===== src/rtl/uart_pkg.sv =====
// Shared types for the UART transmit/receive blocks.
// Optional break support is compiled in with UART_TX_BREAK_EN.
package uart_pkg;

    typedef enum logic [1:0] {
        PAR_NONE = 2'd0,
        PAR_EVEN = 2'd1,
        PAR_ODD  = 2'd2,
        PAR_RSVD = 2'd3
    } parity_mode_t;

`ifdef UART_TX_BREAK_EN
    typedef enum logic [2:0] {IDLE, START, DATA, PARITY, STOP, BREAK, MARK} tx_state_t;
`else
    typedef enum logic [2:0] {IDLE, START, DATA, PARITY, STOP} tx_state_t;
`endif

    // The reserved encoding behaves like "no parity".
    function automatic logic parity_enabled(input parity_mode_t mode);
        return (mode == PAR_EVEN) || (mode == PAR_ODD);
    endfunction

endpackage


===== src/rtl/uart_baud_gen.sv =====
// Bit-period timer shared by the UART transmitter and receiver.
// tick pulses on the last clock of every divisor-clock bit period; a divisor
// of 0 behaves like 1. While clear is high the count is held at zero so
// the first period after clear is released is a full one.
module uart_baud_gen
    import uart_pkg::*;
#(
    parameter int DIV_W = 16
) (
    input  logic             clk,
    input  logic             reset,
    input  logic             clear,
    input  logic [DIV_W-1:0] divisor,
    output logic             tick
);

    logic [DIV_W-1:0] cnt;
    logic [DIV_W-1:0] last;

    assign last = (divisor == '0) ? '0 : divisor - DIV_W'(1);
    // >= rather than == so the count can never run past the terminal value
    assign tick = !clear && (cnt >= last);

    // Up-count within one bit period, restart on clear or at the period end
    always_ff @(posedge clk or posedge reset) begin
        if (reset)
            cnt <= '0;
        else if (clear || tick)
            cnt <= '0;
        else
            cnt <= cnt + DIV_W'(1);
    end

endmodule


===== src/rtl/uart_tx_param.sv =====
// Parametrised UART transmitter: DATA_W data bits LSB first, runtime parity
// and stop-bit selection, valid/ready input handshake.
// Define UART_TX_BREAK_EN to add the send_break input (line break + mark).
//
// state  | meaning
// IDLE   | line high, ready to accept a character
// START  | start bit (low) for D clocks
// DATA   | DATA_W data bits, LSB first, D clocks each
// PARITY | parity bit for D clocks (skipped when parity is off)
// STOP   | 1 or 2 stop bits (high); tx_done on the last clock
// BREAK  | line held low while send_break is asserted
// MARK   | one D-clock high period after a break
module uart_tx_param
    import uart_pkg::*;
#(
    parameter int DATA_W = 8,
    parameter int DIV_W  = 16
) (
    input  logic              clk,
    input  logic              reset,
    input  logic              in_valid,
    output logic              in_ready,
    input  logic [DATA_W-1:0] in_data,
    input  parity_mode_t      parity_mode,
    input  logic              stop_sel,
    input  logic [DIV_W-1:0]  baud_divisor,
`ifdef UART_TX_BREAK_EN
    input  logic              send_break,
`endif
    output logic              tx_out,
    output logic              busy,
    output logic              tx_done
);

    localparam int CNT_W = $clog2(DATA_W + 1);
    localparam logic [CNT_W-1:0] LAST_BIT = CNT_W'(DATA_W - 1);

    tx_state_t         state;
    logic [DATA_W-1:0] shift_q;
    logic              par_bit_q;
    logic              par_en_q;
    logic              stop2_q;
    logic [DIV_W-1:0]  div_q;
    logic [CNT_W-1:0]  bit_cnt;
    logic              tick;
    logic              baud_clear;
    logic              accept;

`ifdef UART_TX_BREAK_EN
    assign in_ready = (state == IDLE) && !reset && !send_break;
`else
    assign in_ready = (state == IDLE) && !reset;
`endif
    assign accept = in_valid && in_ready;
    assign busy   = (state != IDLE);
    // In STOP, bit_cnt counts stop bits already sent
    assign tx_done = (state == STOP) && tick && (!stop2_q || bit_cnt[0]);

    // Hold the bit timer at zero whenever no timed bit is on the line
    always_comb begin
        baud_clear = (state == IDLE);
`ifdef UART_TX_BREAK_EN
        if (state == BREAK)
            baud_clear = 1'b1;
`endif
    end

    uart_baud_gen #(.DIV_W(DIV_W)) u_baud_gen (
        .clk     (clk),
        .reset   (reset),
        .clear   (baud_clear),
        .divisor (div_q),
        .tick    (tick)
    );

    // Frame sequencer with registered line output
    always_ff @(posedge clk or posedge reset) begin
        if (reset) begin
            state     <= IDLE;
            tx_out    <= 1'b1;
            shift_q   <= '0;
            par_bit_q <= 1'b0;
            par_en_q  <= 1'b0;
            stop2_q   <= 1'b0;
            div_q     <= '0;
            bit_cnt   <= '0;
        end else begin
            case (state)
                IDLE: begin
                    tx_out <= 1'b1;
`ifdef UART_TX_BREAK_EN
                    if (send_break) begin
                        state  <= BREAK;
                        tx_out <= 1'b0;
                    end else
`endif
                    if (accept) begin
                        state     <= START;
                        tx_out    <= 1'b0;
                        shift_q   <= in_data;
                        par_bit_q <= (^in_data) ^ (parity_mode == PAR_ODD);
                        par_en_q  <= parity_enabled(parity_mode);
                        stop2_q   <= stop_sel;
                        div_q     <= baud_divisor;
                        bit_cnt   <= '0;
                    end
                end
                START: begin
                    if (tick) begin
                        state  <= DATA;
                        tx_out <= shift_q[0];
                    end
                end
                DATA: begin
                    if (tick) begin
                        if (bit_cnt == LAST_BIT) begin
                            bit_cnt <= '0;
                            if (par_en_q) begin
                                state  <= PARITY;
                                tx_out <= par_bit_q;
                            end else begin
                                state  <= STOP;
                                tx_out <= 1'b1;
                            end
                        end else begin
                            shift_q <= shift_q >> 1;
                            tx_out  <= shift_q[1];
                            bit_cnt <= bit_cnt + CNT_W'(1);
                        end
                    end
                end
                PARITY: begin
                    if (tick) begin
                        state   <= STOP;
                        tx_out  <= 1'b1;
                        bit_cnt <= '0;
                    end
                end
                STOP: begin
                    if (tx_done)
                        state <= IDLE;
                    else if (tick)
                        bit_cnt <= bit_cnt + CNT_W'(1);
                end
`ifdef UART_TX_BREAK_EN
                BREAK: begin
                    tx_out <= 1'b0;
                    if (!send_break) begin
                        state  <= MARK;
                        tx_out <= 1'b1;
                        div_q  <= baud_divisor;
                    end
                end
                MARK: begin
                    if (tick)
                        state <= IDLE;
                end
`endif
                default: begin
                    state  <= IDLE;
                    tx_out <= 1'b1;
                end
            endcase
        end
    end

endmodule

===== config.mk =====
export PLATFORM = asap7
export DESIGN_NAME = uart_tx_param
export DESIGN_NICKNAME = d
export VERILOG_FILES = /design/src/rtl/uart_pkg.sv /design/src/rtl/uart_baud_gen.sv /design/src/rtl/uart_tx_param.sv
export SDC_FILE = /design/constraint.sdc
export NUM_CORES = 1
export LEC_CHECK = 0
export BUFFER_PORTS_ARGS = -buffer_cell BUFx2_ASAP7_75t_R
export CAP_MARGIN = 30
export CORE_MARGIN = 1
export CORE_UTILIZATION = 55
export CORNER = BC
export DETAILED_ROUTE_END_ITERATION = 10
export PLACE_DENSITY = 0.8
export SYNTH_ARGS = -nofsm -noshare
export SYNTH_HDL_FRONTEND = slang
export SYNTH_SLANG_ARGS = --single-unit

===== constraint.sdc =====
# times in ps, capacitances in fF
create_clock -name clk -period 455 [get_ports clk]
set_input_delay 45.5 -clock clk [delete_from_list [all_inputs] [get_ports clk]]
set_output_delay 45.5 -clock clk [all_outputs]
set_load 3 [all_outputs]

==> metrics.md, run 1 <==
| Metric | Value |
|---|---|
| Total Power | `0.827 mW` |
| CTS H-tree depth | `2` |
| Worst setup SP type | `flop` |
| Synth warn | `1` |
| Vias in the first global route | `3412` |
| Die height | `11.8 um` |
| Crit path capture type | `output port` |
| Area fraction of the dominant cell type after synthesis | `0.369` |
| Hold Violations, Final | `0` |
| Post-route ant nets | `0` |
| Final setup violating endpoints | `0` |
| Largest cells by area after synthesis | `DFFASRHQNx1, OA21x2, NAND2x1` |
| Max-cap violation count | `0` |
| CTS tree | `done` |
| Endpoint arrival time on the critical path | `358 ps` |
| Total gr overflow | `0` |
| Internal power | `0.508 mW` |
| Worst reg2reg endpoint | `u_baud_gen.cnt[1]$_DFF_PP0_` |
| Reg area | `19.3 sq um` |
| Sequential-to-total area share from yosys stat | `0.369` |
| Post-Synthesis Cells | `387` |
| Synth Flop Type | `DFFASRHQNx1` |
| Clk Latency, worst-skew pair | `43 ps` |
| Final Net Count | `489` |
| Fill cell count | `534` |
| Leak pwr | `31.0 nW` |
| PortBufs | `33` |
| Sw Ratio | `0.385` |
| First drt pass iteration count | `4` |
| PostCTS Resize Cnt | `0` |
| Core box area | `91.9 sq um` |
| Relative slew slack | `0.486` |
| Starting Density | `0.571` |
| Min-Delay Endpoint | `stop2_q$_DFFE_PP0P_` |
| Worst path max stage delay | `66 ps` |
| Hold-critical path depth | `2` |
| Min cycle time layout | `404 ps` |
| Pre-CTS setup slack | `104 ps` |
| Crit path kind | `flop to output port` |
| Clock sink count | `51` |
| HP Class | `input port to flop` |
| FFs w/ async S/R, synth | `1.00` |
| Max frequency | `2.48 GHz` |
| Gpl congestion | `0.560` |
| DRC | `0` |
| CP bufs+invs | `1` |
| Final worst slack | `51.4 ps` |
| Worst path most repeated cell | `OA211x2` |
| Synthesized area | `52.4 sq um` |
| HPWL after DPL | `672 um` |
| Worst path required time | `410 ps` |
| Tightest Pin Transition | `165 ps` |
| Num CTS Buffers | `5` |
| CTS clock-pin slew for the worst setup and hold paths | `35 ps` |
| Fin. max-slew vios | `0` |
| Vias per cell | `6.88` |
| # diodes | `0` |
| Crit-path slowest cell | `DFFASRHQNx1` |
| Final setup TNS | `0 ps` |
| Outcome | `finished, final reports clean` |
| Period utilisation layout | `0.887` |
| Global-route wire length before repair | `1530 um` |
| Wirelength per Cell | `1.69 um` |
| Total Routing Usage GR | `0.0831` |
| Multi-input gate area | `29.7 sq um` |
| Gate power share | `0.479` |
| Hold path start | `stop_sel` |
| Full die area | `138 sq um` |
| Largest net degree at the start of global routing | `53` |
| Critical path's top delay family | `simple AND/OR/NAND/NOR gates` |
| Rows | `35` |
| Vias | `3646` |
| Cell Pwr Density | `14200 nW/um^2` |
| RSZ-0062 raised after global routing | `no` |
| Hold-fix buffer count after cts | `0` |
| Peak supply drop | `3640 uV` |
| Hold slack | `13.2 ps` |
| Distinct cells, synth | `40` |
| Synth-to-Final Area Change | `10.6%` |
| Die Width | `11.8 um` |
| Clock power share | `0.109` |
| Sequence of cells on the critical path | `AND4x2 -> NAND2x2 -> OR5x1 -> OA211x2 -> OA211x2 -> OR3x1 -> OA21x2 -> OAI21x1 -> AND2x2 -> BUFx2` |
| IO Count | `34` |
| Number of cells on the critical path | `10` |
| Worst-case reg-to-reg path depth | `10` |
| Crit Reg-Reg Startpoint | `div_q[1]$_DFFE_PP0P_` |
| Register share of total power | `0.412` |
| Root Driver | `BUFx2` |
| R2R Setup Slk | `100 ps` |
| Synthesized area per cell | `0.136 sq um` |
| Initial DRC count | `92` |
| CP Max Fanout | `8` |
| CTS Buffer Depth | `2` |
| Post-CTS Setup Bufs | `0` |
| NetSw | `0.319 mW` |
| Yosys reg bits | `51` |
| Yosys top cell by area | `DFFASRHQNx1` |
| Clk_skew | `4.96 ps` |
| Final wirelength | `896 um` |
| Share of layout cells above drive strength 1 | `0.335` |
sequential cells by signal, summed over array words and instances, names as in the netlist:
signal and cells:
bit_cnt 4, div_q 16, par_bit_q 1, par_en_q 1
shift_q 8, state 3, stop2_q 1, tx_out 1
u_baud_gen.cnt 16
cells by family (layout without fill, tap and decap cells):
logic type | Yosys count | after routing | share of synthesized area
compound gates | 113 | 113 | 0.242
xor+xnor | 20 | 20 | 0.0612
simple gates | 149 | 149 | 0.263
flops | 51 | 51 | 0.369
other cells | 1 | 51 | 0.000834
buf+inv | 53 | 76 | 0.0645
worst max path at each step:
stage | startpoint | endpoint | slack [ps]
detailed placement | div_q[1]$_DFFE_PP0P_ | tx_done | 104
CTS | div_q[1]$_DFFE_PP0P_ | tx_done | 53
floorplan | div_q[3]$_DFFE_PP0P_ | state[1]$_DFFE_PP0P_ | 128
global placement | div_q[1]$_DFFE_PP0P_ | tx_done | 107
global route | div_q[1]$_DFFE_PP0P_ | tx_done | 41
finish | div_q[1]$_DFFE_PP0P_ | tx_done | 51
cell usage after synthesis (3+ instances only):
cell and instances:
AND2x2 20, AND3x1 20, AND4x1 6, AND5x1 4, AO21x1 22, AO221x1 6, AO32x1 3, AOI21x1 13
BUFx2 10, BUFx4f 3, BUFx6f 5, DFFASRHQNx1 51, INVx1 34, NAND2x1 40, NOR2x1 18, OA211x2 12
OA21x2 41, OAI21x1 6, OR2x2 8, OR3x1 21, XNOR2x2 14, XOR2x2 6
per-layer routing:
metal | global-route usage | vias up | part of all wire | wire, um
M1 | - | 1436 | - | -
M2 | 0.186 | 2018 | 0.38 | 341
M3 | 0.177 | 165 | 0.52 | 469
M4 | 0.0208 | 27 | 0.068 | 61
M5 | 0.0197 | 0 | 0.027 | 24
M6 | 0 | 0 | 0 | 0
M7 | 0 | - | 0 | 0
metrics by stage:
step	utilization	instance area, sq um	instances
2_1_floorplan	-	54.6	437
3_3_place_gp	0.623	57.3	522
3_5_place_dp	0.623	57.3	522
4_1_cts	0.632	58.0	530
5_1_grt	0.632	58.0	530
6_report	0.632	58.0	530
layout make-up:
cell class	instances	share of cell area
Inverter	34	0.0256
Tie cell	51	0.0384
Clock buffer	7	0.0116
Tap cell	70	0.0352
Sequential cell	51	0.333
Multi-Input combinational cell	282	0.512
Clock inverter	1	0.00151
Timing Repair Buffer	34	0.0430
power by group through the flow:
stage | logic, mW | clock network [mW] | registers, mW
3_3_place_gp | 0.391 | 0 | 0.345
2_1_floorplan | 0.411 | 0 | 0.317
5_1_grt | 0.415 | 0.0952 | 0.348
3_5_place_dp | 0.395 | 0 | 0.346
4_1_cts | 0.396 | 0.0907 | 0.341
6_report | 0.396 | 0.0897 | 0.341
placed cells by master (no fill, tap or decap):
master / n
AND2x2: 20
AND3x1: 20
AND4x1: 6
AND4x2: 2
AND5x1: 4
AO211x2: 1
AO21x1: 22
AO221x1: 6
AO221x2: 1
AO22x1: 2
AO31x2: 1
AO32x1: 3
AOI21x1: 13
BUFx12: 1
BUFx2: 39
BUFx3: 1
DFFASRHQNx1: 51
INVx1: 34
INVx4: 1
NAND2x1: 40
NAND2x2: 1
NAND3x1: 2
NOR2x1: 18
NOR2x2: 1
NOR3x1: 2
OA211x2: 12
OA21x2: 41
OA222x2: 1
OA22x2: 1
OA31x2: 1
OAI21x1: 6
OAI22x1: 2
OR2x2: 8
OR3x1: 21
OR3x4: 1
OR4x1: 2
OR5x1: 1
TIEHIx1: 51
XNOR2x2: 14
XOR2x2: 6
(Power assumes the default switching activity.)
==> run 2: changes to the inputs <==
Settings changed: CORE_UTILIZATION 55 to 25, PLACE_DENSITY 0.8 to 0.46, SLEW_MARGIN from default to 15.
==> run 2 against run 1 <==
Power up 1.9%. Critical path depth unchanged. Clock skew down 1.6 ps. Worst hold slack worse by 1.1 ps. Via count up 1.5%. Clock power up 15%. Sequential power about the same. Largest cell class unchanged. Highest routed layer unchanged.
==> metrics.md, run 2 (synthesis results as in run 1) <==
| Metric | Value |
|---|---|
| Outcome | `finished, final reports clean` |
| HPWL after DPL | `769 um (+15%)` |
| Period utilisation layout | `0.886 (about the same)` |
| Worst path max stage delay | `63 ps (-3 ps)` |
| M4 usage | `0.0147 (-0.00604)` |
| Full die area | `272 sq um (+96%)` |
| Largest net degree at the start of global routing | `53 (unchanged)` |
| Endpoint arrival time on the critical path | `358 ps (about the same)` |
| CTS clock-pin slew for the worst setup and hold paths | `22 ps (-13 ps)` |
| Worst setup SP type | `flop` |
| CTS tree | `done` |
| Hold-fix buffer count after cts | `0 (unchanged)` |
| Final setup violating endpoints | `0 (unchanged)` |
| Relative slew slack | `0.460 (-0.0262)` |
| Die height | `16.5 um (+40%)` |
| CP Max Fanout | `8 (unchanged)` |
| Core box area | `206 sq um (+120%)` |
| CTS H-tree depth | `2 (unchanged)` |
| Gpl congestion | `0.548 (-2.1%)` |
| Global-route wire length before repair | `1680 um (+10%)` |
| Synth-to-Final Area Change | `12.9%` |
| Root Driver | `BUFx4` |
| Cell Pwr Density | `14200 nW/um^2 (-0.15%)` |
| Final core utilization | `0.287 (-0.345)` |
| Vias per cell | `6.54 (-4.9%)` |
| Total Routing Usage GR | `0.0486 (-0.0345)` |
| Vias | `3701 (+1.5%)` |
| RSZ-0062 raised after global routing | `no` |
| Crit path kind | `flop to output port` |
| Tightest Pin Transition | `173 ps (+8.39 ps)` |
| Max-cap violation count | `0 (unchanged)` |
| Crit path capture type | `output port` |
| Die Width | `16.5 um (+40%)` |
| Crit-path slowest cell | `DFFASRHQNx1` |
| Peak supply drop | `2730 uV (-25%)` |
| Final Net Count | `489 (unchanged)` |
| Total Power | `0.843 mW (+1.9%)` |
| Hold Violations, Final | `0 (unchanged)` |
| Leak pwr | `31.1 nW (+0.53%)` |
| Worst path required time | `410 ps (about the same)` |
| Final setup TNS | `0 ps (unchanged)` |
| M3 Resource Use GR | `0.0897 (-0.0877)` |
| Vias in the first global route | `3301 (-3.3%)` |
| Post-CTS Setup Bufs | `0 (unchanged)` |
| Reg area | `19.3 sq um (unchanged)` |
| Max frequency | `2.48 GHz (about the same)` |
| Leading registers by flop count | `div_q (16), u_baud_gen.cnt (16), shift_q (8)` |
| First drt pass iteration count | `4 (unchanged)` |
| Multi-input gate area | `29.7 sq um (unchanged)` |
| Sequence of cells on the critical path | `AND4x2 -> NAND2x2 -> OR5x1 -> OA211x2 -> OA211x2 -> OR3x1 -> OA21x2 -> OAI21x1 -> AND2x2 -> BUFx2` |
| Post-route ant nets | `0 (unchanged)` |
| Num CTS Buffers | `5 (unchanged)` |
| M2 usage | `0.121 (-0.0649)` |
| # diodes | `0 (unchanged)` |
| Final wirelength | `1030 um (+14%)` |
| HP Class | `input port to flop` |
| GR peak layer | `M2` |
| Rows | `53 (+51%)` |
| Share of layout cells above drive strength 1 | `0.335 (unchanged)` |
| Hold slack | `12.1 ps (-1.08 ps)` |
| Clk Latency, worst-skew pair | `45 ps (+2 ps)` |
| CTS Buffer Depth | `2 (unchanged)` |
| IO Count | `34 (unchanged)` |
| PortBufs | `33 (unchanged)` |
| DRC | `0 (unchanged)` |
| Worst path most repeated cell | `OA211x2` |
| PostCTS Resize Cnt | `0 (unchanged)` |
| Fin. max-slew vios | `0 (unchanged)` |
| Clock sink count | `51 (unchanged)` |
| Total gr overflow | `0 (unchanged)` |
| Starting Density | `0.254 (-0.317)` |
| Fill cell count | `986 (+85%)` |
| Clk_skew | `3.32 ps (-1.64 ps)` |
| Initial DRC count | `101 (+9.8%)` |
| Wirelength per Cell | `1.81 um (+7.1%)` |
| Min cycle time layout | `403 ps (-0.399 ps)` |
| Most frequent cells in the layout | `DFFASRHQNx1, TIEHIx1, OA21x2, NAND2x1` |
==> run 2: final cells by class <==
| type | instances | share of cell area |
|---|---|---|
| Sequential cell | 51 | 0.326 |
| Timing Repair Buffer | 34 | 0.0421 |
| Tap cell | 106 | 0.0522 |
| Clock inverter | 1 | 0.00148 |
| Inverter | 34 | 0.0251 |
| Multi-Input combinational cell | 282 | 0.501 |
| Clock buffer | 7 | 0.0138 |
| Tie cell | 51 | 0.0377 |
==> run 2: where the power goes <==
part           total [mW]  switching (mW)  internal, mW  leakage (nW)
sequential          0.341          0.0947         0.246          5.99
clock               0.103          0.0576        0.0456         0.718
combinational       0.399           0.171         0.228          24.4
total               0.843           0.323         0.520          31.1
==> run 2: stage by stage <==
stage,worst slack (ps),std cells,instance area [sq um]
after floorplan,128,437,54.6
after global placement,105,558,58.3
after detailed placement,103,558,58.3
after CTS,50.3,566,59.2
after global routing,39.5,566,59.2
final,51.8,566,59.2
==> run 2: worst paths after layout <==
| kind | slack [ps] | cells past startpoint | startpoint | to |
|---|---|---|---|---|
| min | 12 | 2 | stop_sel | stop2_q$_DFFE_PP0P_ |
| min reg2reg | 38 | 1 | bit_cnt[3]$_DFFE_PP0P_ | bit_cnt[3]$_DFFE_PP0P_ |
| max in group asynchronous | 361 | 3 | reset | tx_out$_DFFE_PP1P_ |
| min in group asynchronous | 41 | 3 | reset | shift_q[6]$_DFFE_PP0P_ |
| max reg2reg | 103 | 10 | div_q[1]$_DFFE_PP0P_ | u_baud_gen.cnt[11]$_DFF_PP0_ |
| max | 52 | 10 | div_q[1]$_DFFE_PP0P_ | tx_done |
==> run 2: per-layer routing <==
layer | wire length (um) | up-vias
M1 | - | 1436
M2 | 462 | 2106
M3 | 478 | 137
M4 | 60 | 22
M5 | 24 | 0
M6 | 0 | 0
M7 | 0 | -
==> run 2: worst max-delay path: cells and delay by family (launching register included) <==
kind,cells,cell delay (ps)
AO/OA/AOI/OAI,4,96
flip-flops,1,63
AND/OR/NAND/NOR,5,134
buffers and inverters,1,16
==> run 3: changes to the inputs <==
Settings changed: CELL_PAD_IN_SITES_DETAIL_PLACEMENT from default to 1, CELL_PAD_IN_SITES_GLOBAL_PLACEMENT from default to 2, PLACE_DENSITY 0.46 to 0.6.
==> run 3 against run 2 <==
Clock skew is 0.97 ps higher. Sequential share of layout area decreased by 0.23 points. Cell area rose by 0.71%.
==> metrics.md, run 3 (synthesis results as in run 1) <==
| Metric | Value |
|---|---|
| Final core utilization | `0.289 (+0.00205)` |
| Fin. max-slew vios | `0 (unchanged)` |
| Starting Density | `0.254 (unchanged)` |
| HP Class | `input port to flop` |
| M2 WL | `452 um (-2.2%)` |
| RSZ-0062 raised after global routing | `no` |
| Reg area | `19.3 sq um (unchanged)` |
| Period utilisation layout | `0.902 (+0.0162)` |
| Hold path start | `stop_sel` |
| Initial DRC count | `58 (-43%)` |
| Pre-CTS setup slack | `99.1 ps (-3.62 ps)` |
| Relative slew slack | `0.562 (+0.102)` |
| Vias | `3666 (-0.95%)` |
| Final worst slack | `44.5 ps (-7.37 ps)` |
| Register share of total power | `0.401 (-0.003)` |
| R2R Setup Slk | `94 ps (-10 ps)` |
| Largest net degree at the start of global routing | `53 (unchanged)` |
| CTS tree | `done` |
| Clk_skew | `4.29 ps (+0.966 ps)` |
| Fill cell count | `1117 (+13%)` |
| Gpl congestion | `0.530 (-3.3%)` |
| PortBufs | `33 (unchanged)` |
| Full die area | `272 sq um (unchanged)` |
| Worst reg2reg endpoint | `u_baud_gen.cnt[1]$_DFF_PP0_` |
| Leading registers by flop count | `div_q (16), u_baud_gen.cnt (16), shift_q (8)` |
| Num CTS Buffers | `5 (unchanged)` |
| Hold Violations, Final | `0 (unchanged)` |
| Leak pwr | `31.4 nW (+0.95%)` |
| Vias per cell | `6.47 (-1.1%)` |
| Vias in the first global route | `3629 (+9.9%)` |
| CP Max Fanout | `8 (unchanged)` |
| Peak supply drop | `2080 uV (-24%)` |
| Endpoint arrival time on the critical path | `365 ps (+7 ps)` |
| Min cycle time layout | `411 ps (+7.37 ps)` |
| CTS H-tree depth | `2 (unchanged)` |
| Clock sink count | `51 (unchanged)` |
| Tightest Pin Transition | `140 ps (-32.7 ps)` |
| Total gr overflow | `0 (unchanged)` |
| Die Width | `16.5 um (unchanged)` |
| Final setup TNS | `0 ps (unchanged)` |
| Die height | `16.5 um (unchanged)` |
| Crit path kind | `flop to output port` |
| Final setup violating endpoints | `0 (unchanged)` |
| CTS clock-pin slew for the worst setup and hold paths | `25 ps (+2 ps)` |
| HPWL after DPL | `805 um (+4.6%)` |
| Total Routing Usage GR | `0.0509 (+0.00231)` |
| Share of layout cells above drive strength 1 | `0.336 (+0.00144)` |
| Synth-to-Final Area Change | `13.7%` |
| Internal power | `0.528 mW (+1.5%)` |
| # diodes | `0 (unchanged)` |
| Max frequency | `2.44 GHz (-1.8%)` |
| Hold-fix buffer count after cts | `0 (unchanged)` |
| Post-CTS Setup Bufs | `0 (unchanged)` |
| Gate power share | `0.464 (-0.009)` |
| Outcome | `finished, final reports clean` |
| Worst setup SP type | `flop` |
| Wirelength per Cell | `1.91 um (+5.6%)` |
| Worst-case reg-to-reg path depth | `10 (unchanged)` |
| Crit Reg-Reg Startpoint | `div_q[1]$_DFFE_PP0P_` |
| Most frequent cells in the layout | `DFFASRHQNx1, TIEHIx1, OA21x2, NAND2x1, INVx1` |
| Core box area | `206 sq um (unchanged)` |
| PostCTS Resize Cnt | `0 (unchanged)` |
| Post-route ant nets | `0 (unchanged)` |
| Clock power share | `0.134 (+0.012)` |
| Root Driver | `BUFx4` |
| CP startpoint | `div_q[1]$_DFFE_PP0P_` |
| Sw Ratio | `0.382 (-0.00159)` |
| Max-cap violation count | `0 (unchanged)` |
| NetSw | `0.326 mW (+0.84%)` |
| Total Power | `0.853 mW (+1.3%)` |
| IO Count | `34 (unchanged)` |
| Final wirelength | `1080 um (+5.8%)` |
| Multi-input gate area | `29.7 sq um (unchanged)` |
| M4 WL post-DR | `40 um (-33%)` |
| First drt pass iteration count | `4 (unchanged)` |
| Crit path capture type | `output port` |
| CTS Buffer Depth | `2 (unchanged)` |
| Routed wl M3 | `561 um (+17%)` |
| CP Capture Point | `tx_done` |
| Final Net Count | `490 (+0.20%)` |
| DRC | `0 (unchanged)` |
| Worst path required time | `410 ps (about the same)` |
| Global-route wire length before repair | `1770 um (+5.1%)` |
| Cell Pwr Density | `14300 nW/um^2 (+0.55%)` |
| Rows | `53 (unchanged)` |
| Clk Latency, worst-skew pair | `47 ps (about the same)` |
==> run 3: cell count changes in the layout (fill, tap and decap cells not counted), sizes merged <==
cell     before  now
BUF          41   42
INV          35   34
CKINVDC       0    1
==> run 3: layout make-up <==
type                    instances  area share
repair buffers                 35      0.0433
flip-flops and latches         51       0.324
inverters                      34      0.0249
multi-input cells             282       0.498
clock inverters                 1     0.00538
tie cells                      51      0.0374
clock buffers                   7      0.0154
well taps                     106      0.0518
==> run 3: critical path: stages (launching register included) <==
cell and delay, ps:
DFFASRHQNx1 64, AND4x2 45, NAND2x2 11, OR5x1 42, OA211x2 32, OA211x2 26
OR3x1 22, OA21x2 25, OAI21x1 15, AND2x2 17, BUFx2 16
==> run 3: per-stage QoR <==
stage | hold WS [ps] | area, sq um | cells
final | 10.1 | 59.6 | 567
after global routing | 7.59 | 59.6 | 567
after CTS | 8.35 | 59.6 | 567
after detailed placement | 37.9 | 58.4 | 559
after global placement | 37.2 | 58.4 | 559
after floorplan | 35.7 | 54.6 | 437
==> run 3: power by group through the flow <==
stage / sequential [mW] / clock, mW / combinational (mW)
3_3_place_gp: 0.347 / 0 / 0.398
2_1_floorplan: 0.317 / 0 / 0.411
4_1_cts: 0.344 / 0.119 / 0.400
5_1_grt: 0.351 / 0.124 / 0.416
6_report: 0.342 / 0.115 / 0.396
3_5_place_dp: 0.350 / 0 / 0.399
==> run 3: worst min-delay path by stage <==
stage	cells after the start	to	slack, ps
2_1_floorplan	1	bit_cnt[3]$_DFFE_PP0P_	36
3_3_place_gp	1	bit_cnt[3]$_DFFE_PP0P_	37
3_5_place_dp	1	bit_cnt[3]$_DFFE_PP0P_	38
4_1_cts	2	stop2_q$_DFFE_PP0P_	8
5_1_grt	2	stop2_q$_DFFE_PP0P_	8
6_report	2	stop2_q$_DFFE_PP0P_	10
==> run 3: per-layer routing <==
metal | global-route usage | vias to the layer above | part of all wire
M4 | 0.0138 | 30 | 0.037
M5 | 0.0127 | 0 | 0.027
M1 | - | 1438 | -
M7 | 0 | - | 0
M3 | 0.109 | 92 | 0.52
M6 | 0 | 0 | 0
M2 | 0.111 | 2106 | 0.42
